This design was run with modified .lib files in place of the original ASAP7 PDK's. Gate delays, capacitances and power were changed (see the excerpt below), so these are not the results of the original ASAP7. The PDK's .lef, .gds and wire RC files are unchanged.

### config.mk
export PLATFORM = asap7
export DESIGN_NAME = bus_arbiter
export DESIGN_NICKNAME = d
export VERILOG_FILES = /design/src/rtl/bus_arbiter.sv
export SDC_FILE = /design/constraint.sdc
export NUM_CORES = 1
export LEC_CHECK = 0
export ABC_CLOCK_PERIOD_IN_PS = 320
export BC_NLDM_LIB_FILES = /design/modified/asap7sc7p5t_AO_RVT_FF_nldm_211120.lib /design/modified/asap7sc7p5t_INVBUF_RVT_FF_nldm_220122.lib /design/modified/asap7sc7p5t_OA_RVT_FF_nldm_211120.lib /design/modified/asap7sc7p5t_SIMPLE_RVT_FF_nldm_211120.lib /design/modified/asap7sc7p5t_SEQ_RVT_FF_nldm_220123.lib
export BUFFER_PORTS_ARGS = -buffer_cell BUFx2_ASAP7_75t_R
export CELL_PAD_IN_SITES_DETAIL_PLACEMENT = 2
export CELL_PAD_IN_SITES_GLOBAL_PLACEMENT = 2
export CORE_UTILIZATION = 39
export CORNER = BC
export DETAILED_ROUTE_END_ITERATION = 16
export GPL_TIMING_DRIVEN = 0
export PLACE_DENSITY = 0.89
export SETUP_SLACK_MARGIN = 2.0
export SLEW_MARGIN = 40
export SYNTH_ARGS = -nofsm -noshare
export SYNTH_HDL_FRONTEND = slang
export SYNTH_SLANG_ARGS = --single-unit
export TNS_END_PERCENT = 50
### constraint.sdc
# times in ps, capacitances in fF
create_clock -name clk -period 320 [get_ports clk]
set_clock_uncertainty 5 [all_clocks]
set_input_delay 16 -clock clk [delete_from_list [all_inputs] [get_ports clk]]
set_output_delay 16 -clock clk [all_outputs]
set_load 2 [all_outputs]
### src/rtl/bus_arbiter.sv
// bus_arbiter: central arbiter and slave-select sequencer for the serial bus.
// Grants one of N_MASTERS masters and decodes the serial slave-select prefix
// (LSB first) into a one-hot slave_sel. A master whose slave raises split_en
// is parked, and it is resumed with priority once that slave releases the split.
// Build option: define ROUND_ROBIN_EN for round-robin arbitration of new
// requests. When it is undefined, arbitration is fixed priority with index 0 highest.
module bus_arbiter #(
    parameter int N_MASTERS = 2,
    parameter int N_SLAVES  = 3,
    parameter int SEL_BITS  = 2
) (
    input  logic                         clk,
    input  logic                         reset,
    input  logic [N_MASTERS-1:0]         breq,
    input  logic [N_MASTERS-1:0]         m_valid,
    input  logic [N_MASTERS-1:0]         m_addr,
    input  logic [N_SLAVES-1:0]          split_en,
    output logic [N_MASTERS-1:0]         bgrant,
    output logic [$clog2(N_MASTERS)-1:0] m_sel,
    output logic [N_SLAVES-1:0]          slave_sel,
    output logic [N_MASTERS-1:0]         split_pending,
    output logic                         sel_err
);
    localparam int MW = $clog2(N_MASTERS);
    localparam int CW = $clog2(SEL_BITS + 1);

    typedef enum logic [1:0] {S_IDLE, S_SEL, S_BUSY} state_t;

    state_t               r_state;
    logic [N_MASTERS-1:0] r_bgrant;
    logic [MW-1:0]        r_m_sel;
    logic [N_SLAVES-1:0]  r_slave_sel;
    logic [N_SLAVES-1:0]  r_split_prev;
    logic [N_MASTERS-1:0] r_split_pending;
    logic                 r_sel_err;
    logic [SEL_BITS-1:0]  r_shift;
    logic [SEL_BITS-1:0]  r_cur_slv;
    logic [CW-1:0]        r_cnt;
    logic [SEL_BITS-1:0]  r_park [N_MASTERS];
`ifdef ROUND_ROBIN_EN
    logic [MW-1:0]        r_last;
`endif

    logic [N_MASTERS-1:0] w_res_ready;
    logic                 w_res_found;
    logic [MW-1:0]        w_res_idx;
    logic [SEL_BITS-1:0]  w_res_slv;
    logic [N_MASTERS-1:0] w_elig;
    logic                 w_new_found;
    logic [MW-1:0]        w_new_idx;
    logic                 w_cur_bit;
    logic [SEL_BITS:0]    w_shift_ext;
    logic [SEL_BITS-1:0]  w_s;
    logic                 w_s_parked;
    logic                 w_s_ok;
    logic                 w_last_bit;
    logic                 w_split_rise;

    assign bgrant        = r_bgrant;
    assign m_sel         = r_m_sel;
    assign slave_sel     = r_slave_sel;
    assign split_pending = r_split_pending;
    assign sel_err       = r_sel_err;

    function automatic logic [N_SLAVES-1:0] slave_onehot(input logic [SEL_BITS-1:0] idx);
        logic [N_SLAVES-1:0] oh;
        oh = '0;
        for (int k = 0; k < N_SLAVES; k++) begin
            oh[k] = (int'(idx) == k);
        end
        return oh;
    endfunction

    function automatic logic [N_MASTERS-1:0] master_onehot(input logic [MW-1:0] idx);
        return N_MASTERS'(1) << idx;
    endfunction

    // Parked masters whose slave has released the split are ready to resume; lowest index wins.
    always_comb begin
        w_res_ready = '0;
        for (int i = 0; i < N_MASTERS; i++) begin
            for (int k = 0; k < N_SLAVES; k++) begin
                if (r_split_pending[i] && (int'(r_park[i]) == k) && !split_en[k]) begin
                    w_res_ready[i] = 1'b1;
                end
            end
        end
        w_res_found = |w_res_ready;
        w_res_idx   = '0;
        for (int i = N_MASTERS - 1; i >= 0; i--) begin
            if (w_res_ready[i]) begin
                w_res_idx = MW'(i);
            end
        end
        w_res_slv = r_park[w_res_idx];
    end

`ifdef ROUND_ROBIN_EN
    // Round-robin pick among fresh requesters, starting after the last granted master.
    always_comb begin
        int j;
        w_elig      = breq & ~r_split_pending;
        w_new_found = 1'b0;
        w_new_idx   = '0;
        j           = 0;
        for (int k = N_MASTERS; k >= 1; k--) begin
            j = (int'(r_last) + k) % N_MASTERS;
            if (w_elig[j]) begin
                w_new_found = 1'b1;
                w_new_idx   = MW'(j);
            end
        end
    end
`else
    // Fixed-priority pick among fresh requesters, index 0 highest; parked masters are ignored.
    always_comb begin
        w_elig      = breq & ~r_split_pending;
        w_new_found = 1'b0;
        w_new_idx   = '0;
        for (int i = N_MASTERS - 1; i >= 0; i--) begin
            if (w_elig[i]) begin
                w_new_found = 1'b1;
                w_new_idx   = MW'(i);
            end
        end
    end
`endif

    // Prefix assembly and decode: the incoming bit enters at the MSB end, so the first bit ends at the LSB.
    always_comb begin
        w_cur_bit   = m_addr[r_m_sel];
        w_shift_ext = {w_cur_bit, r_shift};
        w_s         = w_shift_ext[SEL_BITS:1];
        w_last_bit  = (int'(r_cnt) == SEL_BITS - 1);
        w_s_parked  = 1'b0;
        for (int j = 0; j < N_MASTERS; j++) begin
            if (r_split_pending[j] && (r_park[j] == w_s)) begin
                w_s_parked = 1'b1;
            end
        end
        w_s_ok       = (int'(w_s) < N_SLAVES) && !w_s_parked;
        w_split_rise = |(split_en & ~r_split_prev & r_slave_sel);
    end

    // Arbitration / select / busy sequencer with registered outputs.
    always_ff @(posedge clk or posedge reset) begin
        if (reset) begin
            r_state         <= S_IDLE;
            r_bgrant        <= '0;
            r_m_sel         <= '0;
            r_slave_sel     <= '0;
            r_split_prev    <= '0;
            r_split_pending <= '0;
            r_sel_err       <= 1'b0;
            r_shift         <= '0;
            r_cur_slv       <= '0;
            r_cnt           <= '0;
            for (int i = 0; i < N_MASTERS; i++) begin
                r_park[i] <= '0;
            end
`ifdef ROUND_ROBIN_EN
            r_last          <= '0;
`endif
        end else begin
            r_sel_err    <= 1'b0;
            r_split_prev <= split_en;
            case (r_state)
                S_IDLE: begin
                    if (w_res_found) begin
                        // The parked record is consumed whether or not the master still wants the bus.
                        r_split_pending[w_res_idx] <= 1'b0;
                        if (breq[w_res_idx]) begin
                            r_bgrant    <= master_onehot(w_res_idx);
                            r_m_sel     <= w_res_idx;
                            r_cur_slv   <= w_res_slv;
                            r_slave_sel <= slave_onehot(w_res_slv);
`ifdef ROUND_ROBIN_EN
                            r_last      <= w_res_idx;
`endif
                            r_state     <= S_BUSY;
                        end
                    end else if (w_new_found) begin
                        r_bgrant <= master_onehot(w_new_idx);
                        r_m_sel  <= w_new_idx;
                        r_shift  <= '0;
                        r_cnt    <= '0;
`ifdef ROUND_ROBIN_EN
                        r_last   <= w_new_idx;
`endif
                        r_state  <= S_SEL;
                    end
                end
                S_SEL: begin
                    if (!breq[r_m_sel]) begin
                        r_bgrant <= '0;
                        r_state  <= S_IDLE;
                    end else if (m_valid[r_m_sel]) begin
                        if (w_last_bit) begin
                            r_cnt <= '0;
                            if (w_s_ok) begin
                                r_cur_slv   <= w_s;
                                r_slave_sel <= slave_onehot(w_s);
                                r_state     <= S_BUSY;
                            end else begin
                                r_sel_err   <= 1'b1;
                                r_bgrant    <= '0;
                                r_slave_sel <= '0;
                                r_state     <= S_IDLE;
                            end
                        end else begin
                            r_shift <= w_s;
                            r_cnt   <= r_cnt + 1'b1;
                        end
                    end
                end
                S_BUSY: begin
                    // A split wins over a simultaneous release so the master stays parked.
                    if (w_split_rise) begin
                        r_split_pending[r_m_sel] <= 1'b1;
                        r_park[r_m_sel]          <= r_cur_slv;
                        r_bgrant                 <= '0;
                        r_slave_sel              <= '0;
                        r_state                  <= S_IDLE;
                    end else if (!breq[r_m_sel]) begin
                        r_bgrant    <= '0;
                        r_slave_sel <= '0;
                        r_state     <= S_IDLE;
                    end
                end
                default: begin
                    r_bgrant    <= '0;
                    r_slave_sel <= '0;
                    r_state     <= S_IDLE;
                end
            endcase
        end
    end

endmodule

### asap7_excerpts/config.mk
# Excerpt of asap7/config.mk
# A value set with ?= is a default, which the design's own settings replace.
export DONT_USE_CELLS          = *x1p*_ASAP7* *xp*_ASAP7*
export DONT_USE_CELLS          += SDF* ICG*
export PLACE_DENSITY ?= 0.60
export MIN_ROUTING_LAYER       ?= M2
export MIN_CLK_ROUTING_LAYER   ?= M4
export MAX_ROUTING_LAYER       ?= M7
### asap7_excerpts/tech.lef
# Excerpt of asap7/lef/asap7_tech_1x_201209.lef
LAYER M2
  TYPE ROUTING ;
  DIRECTION HORIZONTAL ;
  WIDTH 0.018 ;
  PITCH 0.045 0.036 ;
END M2
LAYER M3
  TYPE ROUTING ;
  DIRECTION VERTICAL ;
  PITCH 0.036 ;
  WIDTH 0.018 ;
END M3
LAYER M4
  TYPE ROUTING ;
  DIRECTION HORIZONTAL ;
  PITCH 0.048 ;
  WIDTH 0.024 ;
END M4
LAYER M5
  TYPE ROUTING ;
  DIRECTION VERTICAL ;
  PITCH 0.048 ;
  WIDTH 0.024 ;
END M5
LAYER M6
  TYPE ROUTING ;
  DIRECTION HORIZONTAL ;
  PITCH 0.064 ;
  WIDTH 0.032 ;
END M6
LAYER M7
  TYPE ROUTING ;
  DIRECTION VERTICAL ;
  PITCH 0.064 ;
  WIDTH 0.032 ;
  TYPE ROUTING ;
  DIRECTION VERTICAL ;
END M7
# Excerpt of asap7/lef/asap7sc7p5t_28_R_1x_220121a.lef
SITE asap7sc7p5t
  CLASS CORE ;
  SIZE 0.054 BY 0.270 ;
END asap7sc7p5t
### asap7_excerpts/setRC.tcl
# Excerpt of asap7/setRC.tcl
# Resistance in kohm and capacitance in fF, per um of wire. Final timing uses extracted values instead.
set_layer_rc -layer M2 -resistance 4.62311E-02 -capacitance 1.84542E-01
set_layer_rc -layer M3 -resistance 3.63251E-02 -capacitance 1.53955E-01
set_layer_rc -layer M4 -resistance 2.03083E-02 -capacitance 1.89434E-01
set_layer_rc -layer M5 -resistance 1.93005E-02 -capacitance 1.71593E-01
set_layer_rc -layer M6 -resistance 1.18619E-02 -capacitance 1.76146E-01
set_layer_rc -layer M7 -resistance 1.25311E-02 -capacitance 1.47030E-01
set_wire_rc -signal -resistance 3.23151E-02 -capacitance 1.73323E-01
set_wire_rc -clock -resistance 5.13971E-02 -capacitance 1.44549E-01
### asap7_excerpts/modified/cells.lib
/* modified .lib: these are not the original PDK's values */
/* An excerpt, not the whole library; the values are the modified ones that the flow read. It holds,
   for a selection of cell families, the type with the most instances after synthesis (run 1). Some
   cells of the worst setup path after layout (run 1) are included. Some of that path's arcs have
   their delay table, with only the index points near the path's slews and loads. Further tables are
   examples, with their first few index points only. Units and nominal conditions, the same in each
   file, are given once. Other cells, attributes and tables are omitted. */
/* /design/modified/asap7sc7p5t_AO_RVT_FF_nldm_211120.lib (modified) */
library (asap7sc7p5t_AO_RVT_FF_nldm_211120) {
  delay_model : table_lookup;
  capacitive_load_unit (1,ff);
  leakage_power_unit : "1pW";
  time_unit : "1ps";
  voltage_unit : "1V";
  nom_voltage : 0.77;
  lu_table_template (delay_template_7x7_x1) {
    variable_1 : input_net_transition;
    variable_2 : total_output_net_capacitance;
  }
  power_lut_template (power_template_7x7_x1) {
    variable_1 : input_transition_time;
    variable_2 : total_output_net_capacitance;
  }
  cell (AO21x1_ASAP7_75t_R) {
    area : 0.08748;
    leakage_power () {
      value : 44.2882;
    }
    pin (Y) {
      direction : output;
      function : "(A1 * A2) + (B)";
      timing () {
        related_pin : "A1";
        timing_sense : positive_unate;
        timing_type : combinational;
        cell_fall (delay_template_7x7_x1) {
          index_1 ("20, 40");
          index_2 ("0.72, 1.44");
          values ( \
            "23.6549, 26.4497", \
            "28.9996, 31.8572" \
          );
        }
      }
      internal_power () {
        related_pin : "B";
        when : "(!A1 * !A2)";
        rise_power (power_template_7x7_x1) {
          index_1 ("5, 10");
          index_2 ("0.72, 1.44, 2.88");
          values ( \
            "0.0834572, 0.0873834, 0.0907883", \
            "0.0794499, 0.0826807, 0.0862049" \
          );
        }
      }
    }
    pin (A1) {
      direction : input;
      capacitance : 0.75641;
    }
    pin (A2) {
      direction : input;
      capacitance : 0.773691;
    }
    pin (B) {
      direction : input;
      capacitance : 0.774045;
    }
  }
}
/* /design/modified/asap7sc7p5t_INVBUF_RVT_FF_nldm_220122.lib (modified) */
library (asap7sc7p5t_INVBUF_RVT_FF_nldm_211120) {
  lu_table_template (delay_template_7x7_x1) {
    variable_1 : input_net_transition;
    variable_2 : total_output_net_capacitance;
  }
  cell (BUFx2_ASAP7_75t_R) {
    area : 0.0729;
    leakage_power () {
      value : 73.062;
    }
    pin (Y) {
      direction : output;
      function : "A";
    }
    pin (A) {
      direction : input;
      capacitance : 0.542419;
    }
  }
  cell (BUFx6f_ASAP7_75t_R) {
    area : 0.1458;
    pin (Y) {
      direction : output;
      function : "A";
      timing () {
        related_pin : "A";
        timing_sense : positive_unate;
        timing_type : combinational;
        cell_rise (delay_template_7x7_x1) {
          index_1 ("5, 10, 20, 40");
          index_2 ("5.76, 11.52, 23.04");
          values ( \
            "14.9388, 18.3463, 24.6048", \
            "16.7565, 20.1345, 26.3903", \
            "19.7201, 23.1127, 29.4065", \
            "23.8046, 27.2822, 33.5738" \
          );
        }
      }
    }
    pin (A) {
      direction : input;
      capacitance : 1.25317;
    }
  }
  cell (INVx1_ASAP7_75t_R) {
    area : 0.04374;
    leakage_power () {
      value : 29.3546;
    }
    pin (Y) {
      direction : output;
      function : "!A";
      timing () {
        related_pin : "A";
        timing_sense : negative_unate;
        timing_type : combinational;
        cell_rise (delay_template_7x7_x1) {
          index_1 ("5, 10");
          index_2 ("0.72, 1.44");
          values ( \
            "4.16993, 5.75549", \
            "5.35659, 7.10565" \
          );
        }
      }
    }
    pin (A) {
      direction : input;
      capacitance : 0.881994;
    }
  }
}
/* /design/modified/asap7sc7p5t_OA_RVT_FF_nldm_211120.lib (modified) */
library (asap7sc7p5t_OA_RVT_FF_nldm_211120) {
  lu_table_template (delay_template_7x7_x1) {
    variable_1 : input_net_transition;
    variable_2 : total_output_net_capacitance;
  }
  cell (OA21x2_ASAP7_75t_R) {
    area : 0.10206;
    leakage_power () {
      value : 75.7715;
    }
    pin (Y) {
      direction : output;
      function : "(A1 * B) + (A2 * B)";
    }
    pin (A1) {
      direction : input;
      capacitance : 0.593623;
    }
    pin (A2) {
      direction : input;
      capacitance : 0.62255;
    }
    pin (B) {
      direction : input;
      capacitance : 0.610868;
    }
  }
  cell (OAI21x1_ASAP7_75t_R) {
    area : 0.11664;
    pin (Y) {
      direction : output;
      function : "(!A1 * !A2) + (!B)";
      timing () {
        related_pin : "A2";
        timing_sense : negative_unate;
        timing_type : combinational;
        cell_fall (delay_template_7x7_x1) {
          index_1 ("5, 10, 20, 40");
          index_2 ("5.76, 11.52, 23.04");
          values ( \
            "18.083, 30.8213, 56.276", \
            "19.2354, 31.9626, 57.4607", \
            "21.4886, 34.2236, 59.7107", \
            "25.3379, 38.7987, 64.221" \
          );
        }
      }
    }
    pin (A1) {
      direction : input;
      capacitance : 1.18964;
    }
    pin (A2) {
      direction : input;
      capacitance : 1.03576;
    }
    pin (B) {
      direction : input;
      capacitance : 1.32373;
    }
  }
}
/* /design/modified/asap7sc7p5t_SIMPLE_RVT_FF_nldm_211120.lib (modified) */
library (asap7sc7p5t_SIMPLE_RVT_FF_nldm_250407) {
  lu_table_template (delay_template_7x7) {
    variable_1 : input_net_transition;
    variable_2 : total_output_net_capacitance;
  }
  power_lut_template (power_template_7x7) {
    variable_1 : input_transition_time;
    variable_2 : total_output_net_capacitance;
  }
  cell (AND2x2_ASAP7_75t_R) {
    area : 0.08748;
    cell_leakage_power : 70.3699;
    leakage_power () {
      value : 70.3699;
    }
    pin (Y) {
      direction : output;
      function : "(A * B)";
      timing () {
        related_pin : "A";
        timing_sense : positive_unate;
        timing_type : combinational;
        cell_fall (delay_template_7x7) {
          index_1 ("20, 40");
          index_2 ("1.44, 2.88, 5.76");
          values ( \
            "24.5715, 27.3706, 32.1371", \
            "31.1012, 34.0239, 38.8941" \
          );
        }
      }
      internal_power () {
        related_pin : "B";
        rise_power (power_template_7x7) {
          index_1 ("5, 10");
          index_2 ("1.44, 2.88, 5.76");
          values ( \
            "0.45043, 0.465471, 0.479949", \
            "0.443619, 0.456766, 0.472709" \
          );
        }
      }
    }
    pin (A) {
      direction : input;
      capacitance : 0.72953;
    }
    pin (B) {
      direction : input;
      capacitance : 0.744344;
    }
  }
  cell (NAND2x1_ASAP7_75t_R) {
    area : 0.08748;
    cell_leakage_power : 68.6414;
    leakage_power () {
      value : 68.6414;
    }
    pin (Y) {
      direction : output;
      function : "(!A) + (!B)";
      timing () {
        related_pin : "A";
        timing_sense : negative_unate;
        timing_type : combinational;
        cell_rise (delay_template_7x7) {
          index_1 ("5, 10");
          index_2 ("0.72, 1.44");
          values ( \
            "9.22838, 11.6111", \
            "11.1788, 13.5758" \
          );
        }
      }
    }
    pin (A) {
      direction : input;
      capacitance : 1.04661;
    }
    pin (B) {
      direction : input;
      capacitance : 1.04813;
    }
  }
  cell (NOR2x1_ASAP7_75t_R) {
    area : 0.08748;
    cell_leakage_power : 47.2491;
    leakage_power () {
      value : 47.2491;
    }
    pin (Y) {
      direction : output;
      function : "(!A * !B)";
      timing () {
        related_pin : "A";
        timing_sense : negative_unate;
        timing_type : combinational;
        cell_rise (delay_template_7x7) {
          index_1 ("5, 10");
          index_2 ("0.72, 1.44");
          values ( \
            "7.2763, 9.30214", \
            "8.58328, 10.6738" \
          );
        }
      }
    }
    pin (A) {
      direction : input;
      capacitance : 1.38359;
    }
    pin (B) {
      direction : input;
      capacitance : 1.40232;
    }
  }
  cell (OR3x1_ASAP7_75t_R) {
    area : 0.08748;
    cell_leakage_power : 50.9647;
    leakage_power () {
      value : 50.9647;
    }
    pin (Y) {
      direction : output;
      function : "(A) + (B) + (C)";
      timing () {
        related_pin : "A";
        timing_sense : positive_unate;
        timing_type : combinational;
        cell_fall (delay_template_7x7) {
          index_1 ("10, 20, 40");
          index_2 ("1.44, 2.88, 5.76");
          values ( \
            "26.1425, 31.254, 40.1224", \
            "29.558, 34.6698, 43.5419", \
            "35.007, 40.2504, 49.3022" \
          );
        }
      }
    }
    pin (A) {
      direction : input;
      capacitance : 0.549104;
    }
    pin (B) {
      direction : input;
      capacitance : 0.515077;
    }
    pin (C) {
      direction : input;
      capacitance : 0.542865;
    }
  }
  cell (TIEHIx1_ASAP7_75t_R) {
    area : 0.04374;
    cell_leakage_power : 0.856198;
    leakage_power () {
      value : 0.856198;
    }
    pin (H) {
      direction : output;
      function : "1";
    }
  }
  cell (XNOR2x2_ASAP7_75t_R) {
    area : 0.16038;
    cell_leakage_power : 155.909;
    leakage_power () {
      value : 155.909;
    }
    pin (Y) {
      direction : output;
      function : "(A * B) + (!A * !B)";
      timing () {
        related_pin : "A";
        timing_sense : non_unate;
        timing_type : combinational;
        cell_rise (delay_template_7x7) {
          index_1 ("5, 10");
          index_2 ("1.44, 2.88, 5.76");
          values ( \
            "17.0029, 18.8622, 22.2003", \
            "17.9504, 19.8141, 23.1488" \
          );
        }
      }
    }
    pin (A) {
      direction : input;
      capacitance : 1.29869;
    }
    pin (B) {
      direction : input;
      capacitance : 1.21721;
    }
  }
}
/* /design/modified/asap7sc7p5t_SEQ_RVT_FF_nldm_220123.lib (modified) */
library (asap7sc7p5t_SEQ_RVT_FF_nldm_220123) {
  lu_table_template (delay_template_7x7) {
    variable_1 : input_net_transition;
    variable_2 : total_output_net_capacitance;
  }
  power_lut_template (passive_power_template_7x1) {
    variable_1 : input_transition_time;
  }
  cell (DFFASRHQNx1_ASAP7_75t_R) {
    area : 0.37908;
    leakage_power () {
      value : 177.324;
    }
    pin (QN) {
      direction : output;
      function : "IQN";
      timing () {
        related_pin : "CLK";
        timing_sense : non_unate;
        timing_type : rising_edge;
        cell_rise (delay_template_7x7) {
          index_1 ("20, 40, 80");
          index_2 ("0.72, 1.44");
          values ( \
            "44.0485, 47.8388", \
            "48.2648, 52.0404", \
            "53.7568, 57.551" \
          );
        }
      }
    }
    pin (CLK) {
      direction : input;
      capacitance : 0.4629;
      internal_power () {
        when : "(!D * !RESETN * !SETN * !QN)";
        rise_power (passive_power_template_7x1) {
          index_1 ("5, 10, 20");
          values ( \
            "0.2676, 0.263728, 0.259978" \
          );
        }
      }
    }
    pin (D) {
      direction : input;
      capacitance : 0.573555;
    }
    pin (RESETN) {
      direction : input;
      capacitance : 0.738676;
    }
    pin (SETN) {
      direction : input;
      capacitance : 1.0713;
    }
    ff (IQN,IQNN) {
      clear : "!SETN";
      clocked_on : "CLK";
      next_state : "!D";
      preset : "!RESETN";
    }
  }
}
Results with the modified .lib:
# The excerpt's cells in the synthesized netlist (run 1)
synth_cells_by_type:
  columns: ["cell_type", "count", "total_area_um2"]
  rows:
  - ["DFFASRHQNx1", 23, 8.719]
  - ["INVx1", 20, 0.875]
  - ["AND2x2", 15, 1.312]
  - ["AO21x1", 14, 1.225]
  - ["NAND2x1", 13, 1.137]
  - ["OA21x2", 10, 1.021]
  - ["OR3x1", 10, 0.875]
  - ["NOR2x1", 8, 0.700]
  - ["OAI21x1", 7, 0.816]
  - ["BUFx2", 5, 0.364]
  - ["XNOR2x2", 4, 0.642]
  - ["BUFx6f", 2, 0.292]
  - ["TIEHIx1", 1, 0.044]
  - ["types not in the excerpt (23)", 49, 6.153]
  - ["all cells", 181, 24.174]

# Cell delays on the worst setup path of the routed design (run 1)
# With extracted wires. A load is pins plus wire; the timer also models wire resistance, so a delay can differ from the table's value at that load.
layout_launch:
  path_kind: "register to register"
  launch_clk_at_ps: 42.3
layout_arcs:
  columns: ["cell_type", "pins", "edge_in_out", "wire_delay_in_ps", "input_slew_ps", "load_cap_fF", "arc_delay_ps"]
  rows:
  - ["DFFASRHQNx1", "CLK->QN", "rise->rise", 0.0, 33.8, 1.29, 49.9]
  - ["BUFx6f", "A->Y", "rise->rise", 0.1, 18.4, 10.92, 21.7]
  - ["AND2x2", "A->Y", "rise->rise", 1.6, 18.4, 1.53, 21.3]
  - ["AO21x2", "B->Y", "rise->rise", 0.3, 11.0, 3.42, 20.9]
  - ["OAI21x1", "A2->Y", "rise->fall", 0.7, 18.8, 6.35, 22.3]
  - ["OR3x1", "A->Y", "fall->fall", 0.6, 39.9, 3.38, 41.6]
  - ["AO21x1", "A1->Y", "fall->fall", 0.2, 27.4, 1.38, 28.2]
  - ["BUFx6f", "A->Y", "fall->fall", 0.1, 13.7, 9.06, 19.8]
  - ["OR4x1", "C->Y", "fall->fall", 0.8, 14.4, 2.30, 38.7]
  - ["AND2x2", "A->Y", "fall->fall", 0.2, 22.9, 0.68, 24.0]
layout_capture:
  arrival_time_ps: 335.3
  required_time_ps: 358.0
  path_slack_ps: 22.8

Results with the modified .lib:
==> results by group, run 1 <==
Run status
  – Status: finished, final reports clean

CTS
  – CTS Sinks: 23
  – Clk buf depth: 2
  – Reg clk slew, reported paths: 35 ps
  – PostCTS Resize Cnt: 0
  – Clk root buf: BUFx2
  – Max H-tree Level: 1
  – Clock Latency Late Sink: 43 ps
  – CTS tree: done
  – Num CTS Buffers: 3

Drt
  – M3 WL: between 300 and 400 um
  – DR vias/cell: 6.546
  – Via count: roughly 1,900
  – Wire length on M2: 239 um
  – # DRC: 0
  – Routed Antenna Nets: 0
  – Drt first pass iters: 3
  – Highest metal used: M5
  – Routed WL: between 500 and 600 um
  – M4 wire length: 28 um
  – WL/cell: between 2 and 2.5 um
  – Initial drt markers: 24

Die
  – # rows: 28
  – I/O pin count: 20
  – Initial Util: between 40% and 50%
  – Die Wd: 9.872 um
  – Core area: just under 60 um2
  – DIE AREA: 97.46 um2
  – Die height: 9.872 um

Synth
  – Number of library cell types mapped by synthesis: 36
  – Synth Cell Area: 24.17 um2
  – Syn Area/Cell: 0.1336 um2
  – Register area share after synthesis: 36.07%
  – Synth Register Bits: 23
  – Post-synthesis cell count: 181
  – Synth warn: 1

Layout
  – Commonest non-fill, non-tap cells in the layout: BUFx2 (36), DFFASRHQNx1 (23), TIEHIx1 (23)
  – Commonest non-fill, non-tap cell in the layout: BUFx2
  – Layout Utilization: about half
  – Ant. Diodes: 0
  – Layout cell share with drive strength beyond 1: 35.74%
  – Layout overhead on the synthesized area: 21.05%
  – Nets: around 250

Placement
  – Placement Setup Slack: 29.81 ps
  – Buffers on Ports: 18
  – DP HPWL: about 450 um
  – RD Place Congestion: around 0.53

Setup path
  – Crit path max fanout: 7
  – Crit Path Class: flip-flop to flip-flop
  – Crit-path cells: BUFx6f > AND2x2 > AO21x2 > OAI21x1 > OR3x1 > AO21x1 > BUFx6f > OR4x1 > AND2x2
  – Slowest library cell on the worst path: DFFASRHQNx1
  – Critical path arrival: 335 ps
  – Critical Path Sink Type: flip-flop
  – Setup crit start kind: flip-flop
  – Worst EP required: 358 ps
  – CP top delay family: simple AND/OR/NAND/NOR gates
  – CP peak stage delay: 50 ps
  – Buffers plus inverters on the worst setup path: 2

GRT
  – GR Overflow Total: 0
  – Largest net degree at the start of global routing: 24
  – First-pass GRT wire length: 954 um
  – Gr usage total: 7.678%
  – Vias in the first global route: 1,908

STA
  – Slew margin rel.: 64.66%
  – Final setup fails: 0
  – Measured slew at the worst slew-check pin: between 100 and 150 ps
  – Tmin final: 297.2 ps
  – Max Transition Viols Final: 0
  – RSZ-0062 raised after global routing: false
  – Final Hold Vio Count: 0
  – Fmax: between 3 and 4 GHz
  – Sum of negative setup slack: 0 ps
  – Fin crit share: between 90 and 100%
  – PnR worst setup slack: between 20 and 25 ps

Pwr
  – Pint: 0.0004039 W
  – Pwr Density: 28,770 mW/mm2
  – Comb power frac: 71.8%
  – Post-layout total power: approximately 0.00084 W
  – Worst vdd rail ir drop: 4.090 mV
  – Sw frac: ~52%
  – NetSw: approximately 0.00044 W
  – Sequential share of power: between 20% and 30%
  – Leak: 11.34 nW
  – Clock power frac: under 10%

Run
  – Max cap viols: 0

Hold path
  – Type of the tightest min-delay check: input pin to async pin
[state kept, by name (all words and copies together) (netlist names)]
register       cells
sel_err            1
r_state            2
r_split_prev       3
slave_sel          3
split_pending      2
r_cnt              2
r_park             4
r_cur_slv          2
r_shift            1
bgrant             2
m_sel              1
[stage by stage]
stage | cell area [um2] | hold slack (ps) | std cells
2_1_floorplan | 25.14 | 0.3301 | 203
3_3_place_gp | 28.08 | 16.94 | 277
3_5_place_dp | 28.08 | 17.06 | 277
4_1_cts | 29.26 | 2.494 | 291
5_1_grt | 29.26 | 4.520 | 291
6_report | 29.26 | 0.8034 | 291
[Yosys cell counts]
| cell | n | area share [%] |
|---|---|---|
| OA22x2 | 1 | 0.60 |
| AO21x2 | 1 | 0.42 |
| AO31x2 | 1 | 0.97 |
| XNOR2x2 | 4 | 2.7 |
| BUFx2 | 5 | 1.5 |
| OAI22x1 | 1 | 0.60 |
| NOR3x1 | 1 | 0.66 |
| OAI21x1 | 7 | 3.4 |
| AND4x1 | 3 | 1.3 |
| OR5x1 | 2 | 0.97 |
| OA221x2 | 1 | 0.97 |
| AO33x2 | 2 | 1.2 |
| OA211x2 | 1 | 0.48 |
| INVx4 | 1 | 0.36 |
| NOR2x1 | 8 | 2.9 |
| AO32x1 | 2 | 0.97 |
| AOI22x1 | 5 | 3.0 |
| AO21x1 | 14 | 5.1 |
| AOI211x1 | 1 | 0.72 |
| NAND2x1 | 13 | 4.7 |
| AO221x1 | 1 | 0.60 |
| INVx1 | 20 | 3.6 |
| AOI21x1 | 5 | 2.4 |
| OR3x1 | 10 | 3.6 |
| OA21x2 | 10 | 4.2 |
| BUFx3 | 1 | 0.36 |
| AND5x1 | 2 | 0.97 |
| BUFx6f | 2 | 1.2 |
| OA31x2 | 3 | 2.7 |
| INVx2 | 1 | 0.24 |
| DFFASRHQNx1 | 23 | 36 |
| TIEHIx1 | 1 | 0.18 |
| AND3x1 | 6 | 2.2 |
| OR2x2 | 3 | 1.1 |
| AND2x2 | 15 | 5.4 |
| OR4x1 | 4 | 1.7 |
[worst min-delay path, cell delays in order]
cell	delay, ps
BUFx2	12
BUFx2	14
INVx1	42
[power by group through the flow]
stage                     Sequential (W)  Combinational (W)   Clock, W
final                           0.000172           0.000604  0.0000652
after global routing            0.000175           0.000630  0.0000683
after CTS                       0.000172           0.000603  0.0000662
after detailed placement        0.000175           0.000598          0
after global placement          0.000174           0.000590          0
after floorplan                 0.000170           0.000517          0
[cell families after synthesis]
group	count (synthesis)	share of synthesized area, %
AOI/OAI and AO/OA	56	28.35
xor gates and xnor gates	4	2.654
buffers and inverters	30	7.298
DFF	23	36.07
other	1	0.1809
and+or+nand+nor	67	25.45
[metal layers]
layer | GRT usage [%] | up-vias
M1 | - | 722
M2 | 17.41 | 1087
M4 | 1.323 | 21
M3 | 16.35 | 75
M6 | 0 | 0
M7 | 0 | -
M5 | 1.981 | 0
[worst paths after layout]
kind                             from              end  slack (ps)  cells past startpoint
max                         r_park[3]            m_sel          23                      9
min in group clk           m_valid[1]       r_state[0]           8                      4
max in group asynchronous       reset  r_split_prev[0]         284                      3
max reg2reg                 r_park[3]            m_sel          23                      9
min reg2reg                 bgrant[0]        bgrant[0]          37                      1
min                             reset         r_cnt[1]         0.8                      3
[what timing repair did]
item                                    CTS  global route
hold buffers                             10             0
endpoints found under the setup margin    0             0
endpoints found under the hold margin    26             0
setup buffers                             0             0
[layout make-up]
class                           count  area [um2]
Clock buffer                        4      0.4520
Tie cell                           23       1.006
Buffer                              8      0.7436
Multi-Input combinational cell    127       13.65
Inverter                           22       1.021
Timing Repair Buffer               28       2.041
Sequential cell                    23       8.719
Tap cell                           56       1.633
Fill cell                         402       29.93
Note: power is estimated with default switching activity, not from simulation.
==> inputs of run 2 (changes only) <==
- CELL_PAD_IN_SITES_DETAIL_PLACEMENT: 2 -> unset
- CELL_PAD_IN_SITES_GLOBAL_PLACEMENT: 2 -> unset
- CORE_UTILIZATION: 39 -> 45
- PLACE_DENSITY: 0.89 -> 0.74
Results with the modified .lib:
==> results by group, run 2 (synthesis gave the netlist of run 1 again) <==
Setup path
  – Critical Path Sink Type: flip-flop
  – Crit path max fanout: 7
  – Setup crit start kind: flip-flop
  – Crit Path Class: flip-flop to flip-flop
  – Worst EP required: 356 ps
  – Critical path arrival: 332 ps

Placement
  – Placed cell area: ~28 um2
  – RD Place Congestion: 0.4989
  – Buffers on Ports: 18
  – DP HPWL: 376.1 um

GRT
  – Largest net degree at the start of global routing: 24
  – Vias in the first global route: between 1,500 and 2,000
  – Gr usage total: 7.110%
  – GR Overflow Total: 0
  – First-pass GRT wire length: just under 800 um

Layout
  – Area of the multi-input gates: ~14 um2
  – Commonest non-fill, non-tap cell in the layout: BUFx2
  – Max reg flops: 4
  – Layout overhead on the synthesized area: 20.87%
  – Register Area: a little under 9 um2
  – Fill cells: around 280
  – Layout cell share with drive strength beyond 1: 36.02%
  – Nets: 248
  – Commonest non-fill, non-tap cells in the layout: BUFx2 (37), DFFASRHQNx1 (23), TIEHIx1 (23)
  – Ant. Diodes: 0
  – Largest reg by FF count: r_park
  – Design area: 29.22 um2

Pwr
  – Leak: 11.38 nW
  – Pwr Density: 28,350 mW/mm2
  – Worst vdd rail ir drop: 5.940 mV

Drt
  – Via count: 1,911
  – Drt first pass iters: 4
  – Wire length on M2: 178 um
  – M3 WL: ~240 um
  – WL/cell: 1.660 um
  – Initial drt markers: 64
  – # DRC: 0
  – Routed Antenna Nets: 0
  – M4 wire length: 41 um
  – Routed WL: 478 um
  – DR vias/cell: 6.635

CTS
  – Max H-tree Level: 1
  – Clock Latency Late Sink: about 42 ps
  – Clk buf depth: 2
  – CTS tree: done
  – CTS Sinks: 23
  – Post-CTS Setup Repair Bufs: 0
  – Reg clk slew, reported paths: 33 ps
  – Num CTS Buffers: 3
  – Clk root buf: BUFx2
  – PostCTS Resize Cnt: 0

STA
  – Sum of negative setup slack: 0 ps
  – Slew margin rel.: 64.84%
  – Measured slew at the worst slew-check pin: 112.5 ps
  – Max Transition Viols Final: 0
  – Fin crit share: 92.70%
  – Tmin final: 296.6 ps
  – Final Hold Vio Count: 0
  – RSZ-0062 raised after global routing: false
  – Fmax: between 3 and 4 GHz
  – Final setup fails: 0

Die
  – # rows: 26
  – Die height: just over 9 um
  – Die Wd: 9.329 um
  – DIE AREA: roughly 87 um2
  – Initial Util: a little under half
  – I/O pin count: 20
  – Core area: 51.18 um2

Run status
  – Status: finished, final reports clean

Hold path
  – Type of the tightest min-delay check: input pin to flip-flop

Run
  – Max cap viols: 0
run 2: worst max-delay path: stages (launching register included):
cell and delay (ps):
DFFASRHQNx1 51, BUFx6f 22, AND2x2 20, AO21x2 20, OAI21x1 22, OR3x1 41
AO21x1 27, BUFx6f 20, OR4x1 38, AND2x2 24
run 2: final timing paths:
kind	from	end	slack [ps]	depth (start not counted)
setup / recovery	r_park[3]	m_sel	23	9
hold / removal	m_valid[1]	r_state[0]	10	4
setup reg to reg	r_park[3]	m_sel	23	9
hold reg to reg	bgrant[0]	bgrant[0]	37	1
max in group asynchronous	reset	slave_sel[1]	269	4
min in group asynchronous	reset	r_cnt[0]	13	4
run 2: timing repair:
action	CTS	global route
endpoints found under the setup margin	0	0
hold buffers	10	1
hold endpoints to repair	26	2
run 2: power by group:
group	internal (W)	leakage [nW]	switching, W	total, W
Sequential	0.000131	2.46	0.0000418	0.000172
Clock	0.0000310	0.301	0.0000324	0.0000635
Combinational	0.000242	8.62	0.000350	0.000592
Total	0.000404	11.4	0.000424	0.000828
run 2: area by class of cell:
| type | instances | share of cell area, % |
|---|---|---|
| plain buffers | 8 | 2.545 |
| inverters | 22 | 3.493 |
| multi-input cells | 127 | 46.71 |
| flip-flops and latches | 23 | 29.84 |
| repair buffers | 29 | 7.236 |
| tie cells | 23 | 3.443 |
| well taps | 52 | 5.190 |
| clock buffers | 4 | 1.547 |
run 2: metal layers:
layer | part of all wire, % | up-vias | global-route usage, %
M1 | - | 724 | -
M2 | 37 | 1049 | 15.92
M3 | 50 | 120 | 14.66
M4 | 8.6 | 18 | 1.547
M5 | 3.6 | 0 | 2.398
M6 | 0 | 0 | 0
M7 | 0 | - | 0
run 2: stage by stage:
stage	instances	total power (W)	setup slack, ps	utilization (%)	hold slack [ps]
final	288	0.0008282	23.36	57.09	10.20
after global routing	288	0.0008609	16.04	57.09	10.72
after floorplan	203	0.0006869	41.41	-	0.3301
after CTS	287	0.0008282	27.54	56.95	2.422
after detailed placement	273	0.0007618	31.87	54.64	16.82
after global placement	273	0.0007593	32.26	54.64	16.79
==> inputs of run 3 (changes only) <==
- ABC_CLOCK_PERIOD_IN_PS: 320 -> 285
- clock period: 320 -> 285 ps (I/O delays scaled with it)
Results with the modified .lib:
==> results by group, run 3 (synthesis gave the netlist of run 1 again) <==
Run status
  – Status: finished with violations
  – Failing checks: negative setup slack

STA
  – Max Transition Viols Final: 0
  – Slew margin rel.: 64.82%
  – Final Hold Vio Count: 0
  – Hold WS: approximately 8.1 ps
  – Measured slew at the worst slew-check pin: 112.6 ps
  – RSZ-0062 raised after global routing: true
  – Fin crit share: 100.2%
  – Tmin final: 285.7 ps
  – PnR worst setup slack: -0.6719 ps
  – Fmax: approximately 3.5 GHz
  – Final setup fails: 1

Layout
  – Commonest non-fill, non-tap cell in the layout: BUFx2
  – Commonest non-fill, non-tap cells in the layout: BUFx2 (37), DFFASRHQNx1 (23), TIEHIx1 (23)
  – Ant. Diodes: 0
  – Register Area: ~8.7 um2
  – Nets: 256
  – Area of the multi-input gates: 13.71 um2
  – Fill cells: 285
  – Layout overhead on the synthesized area: 24.00%
  – Largest reg by FF count: r_park
  – Max reg flops: 4
  – Finished Layout Cells: 296
  – Layout cell share with drive strength beyond 1: 38.11%

Drt
  – DR vias/cell: 6.530
  – WL/cell: between 1.5 and 2 um
  – Routed Antenna Nets: 0
  – # DRC: 0
  – Initial drt markers: 65
  – Via count: 1,933
  – Routed WL: 499 um
  – Drt first pass iters: 2

Pwr
  – Clock power frac: about 7.4%
  – NetSw: 0.0004886 W
  – Sequential share of power: 20.0%
  – Worst vdd rail ir drop: 6.520 mV
  – Pwr Density: 32,400 mW/mm2
  – Leak: 11.98 nW
  – Sw frac: 50.30%
  – Comb power frac: 72.7%
  – Pint: between 0.0004 and 0.0005 W

Placement
  – RD Place Congestion: 0.4989
  – Placement Setup Slack: -3.132 ps
  – Buffers on Ports: 18
  – Placed instance count: roughly 270
  – DP HPWL: 376.1 um

CTS
  – CTS Sinks: 23
  – CTS tree: done
  – Reg clk slew, reported paths: 34 ps
  – Clk root buf: BUFx2
  – Clk buf depth: 2
  – Num CTS Buffers: 3
  – Max H-tree Level: 1
  – Clock Latency Late Sink: 42 ps

GRT
  – First-pass GRT wire length: 808 um
  – GR Overflow Total: 0
  – Largest net degree at the start of global routing: 24
  – Gr usage total: ~7.2%
  – Vias in the first global route: 1,807

Setup path
  – Crit path max fanout: 6
  – Critical Path Sink Type: flip-flop
  – CP peak stage delay: 52 ps
  – Worst EP required: around 320 ps
  – Crit-path cells: BUFx6f > AND2x4 > AO21x2 > OA221x2 > OA31x2 > AO21x1 > BUFx6f > OR4x1 > AND2x2
  – Most frequent CP cell: BUFx6f
  – Crit Path Class: flip-flop to flip-flop
  – Slowest library cell on the worst path: DFFASRHQNx1
  – Worst Reg2Reg Path Length in Cells: 9
  – Setup crit start kind: flip-flop
  – Critical path arrival: ~320 ps

Die
  – Core area: 51.18 um2
  – DIE AREA: 87.03 um2
  – # rows: 26
  – Die Wd: between 9 and 10 um
  – Die height: 9.329 um
  – Initial Util: a little under half
  – I/O pin count: 20

Hold path
  – Type of the tightest min-delay check: input pin to flip-flop
  – Hold Crit Depth: 4

Run
  – Max cap viols: 0
## run 3: repair_timing
item                                    4_1_cts  5_1_grt
endpoints found under the setup margin        3        3
setup buffers                                 6        2
gates resized for setup                       0        1
hold buffers                                 10        1
cloned                                        0        0
pin swaps                                     6        4
endpoints found under the hold margin        26        4
## run 3: power groups by stage
stage	sequential [W]	clock, W	combinational, W
CTS	0.000193	0.0000728	0.000685
detailed placement	0.000196	0	0.000659
floorplan	0.000191	0	0.000580
global route	0.000197	0.0000752	0.000734
global placement	0.000196	0	0.000657
finish	0.000194	0.0000716	0.000706
## run 3: cell type report
cell class	instances	share of cell area, %
Buffer	8	2.481
Clock buffer	4	1.508
Inverter	22	3.405
Multi-Input combinational cell	127	45.72
Sequential cell	23	29.09
Tap cell	52	5.058
Tie cell	23	3.356
Timing Repair Buffer	37	9.387
## run 3: worst paths after layout
kind | startpoint | endpoint | slack, ps
worst max-delay path | r_park[3] | m_sel | -0.7
worst min-delay path | m_valid[1] | r_state[0] | 8
worst max register to register | r_park[3] | m_sel | -0.7
worst min register to register | bgrant[0] | bgrant[0] | 37
max in group asynchronous | reset | r_split_prev[2] | 236
min in group asynchronous | reset | r_cnt[0] | 11
## run 3: per-layer routing
| metal | global-route usage (%) | wire (um) | part of all wire, % |
|---|---|---|---|
| M4 | 1.547 | 40 | 8.0 |
| M6 | 0 | 0 | 0 |
| M5 | 2.398 | 18 | 3.6 |
| M3 | 15.16 | 259 | 52 |
| M7 | 0 | 0 | 0 |
| M2 | 15.92 | 180 | 36 |
## run 3: worst max-delay path: cells and delay by family (launching register included)
family / cells / cell delay (ps)
AO/OA/AOI/OAI: 4 / 104
AND/OR/NAND/NOR: 3 / 80
flip-flops: 1 / 52
buffers and inverters: 2 / 40
## run 3: metrics by stage
| step | power, W | instance area (um2) | TNS (ps) | util, % |
|---|---|---|---|---|
| after detailed placement | 0.0008553 | 27.96 | -3.132 | 54.64 |
| final | 0.0009712 | 29.98 | -0.6719 | 58.58 |
| after CTS | 0.0009511 | 29.67 | 0 | 57.98 |
| after global placement | 0.0008526 | 27.96 | -2.739 | 54.64 |
| after floorplan | 0.0007712 | 25.14 | 0 | - |
| after global routing | 0.001007 | 29.98 | -10.71 | 58.58 |
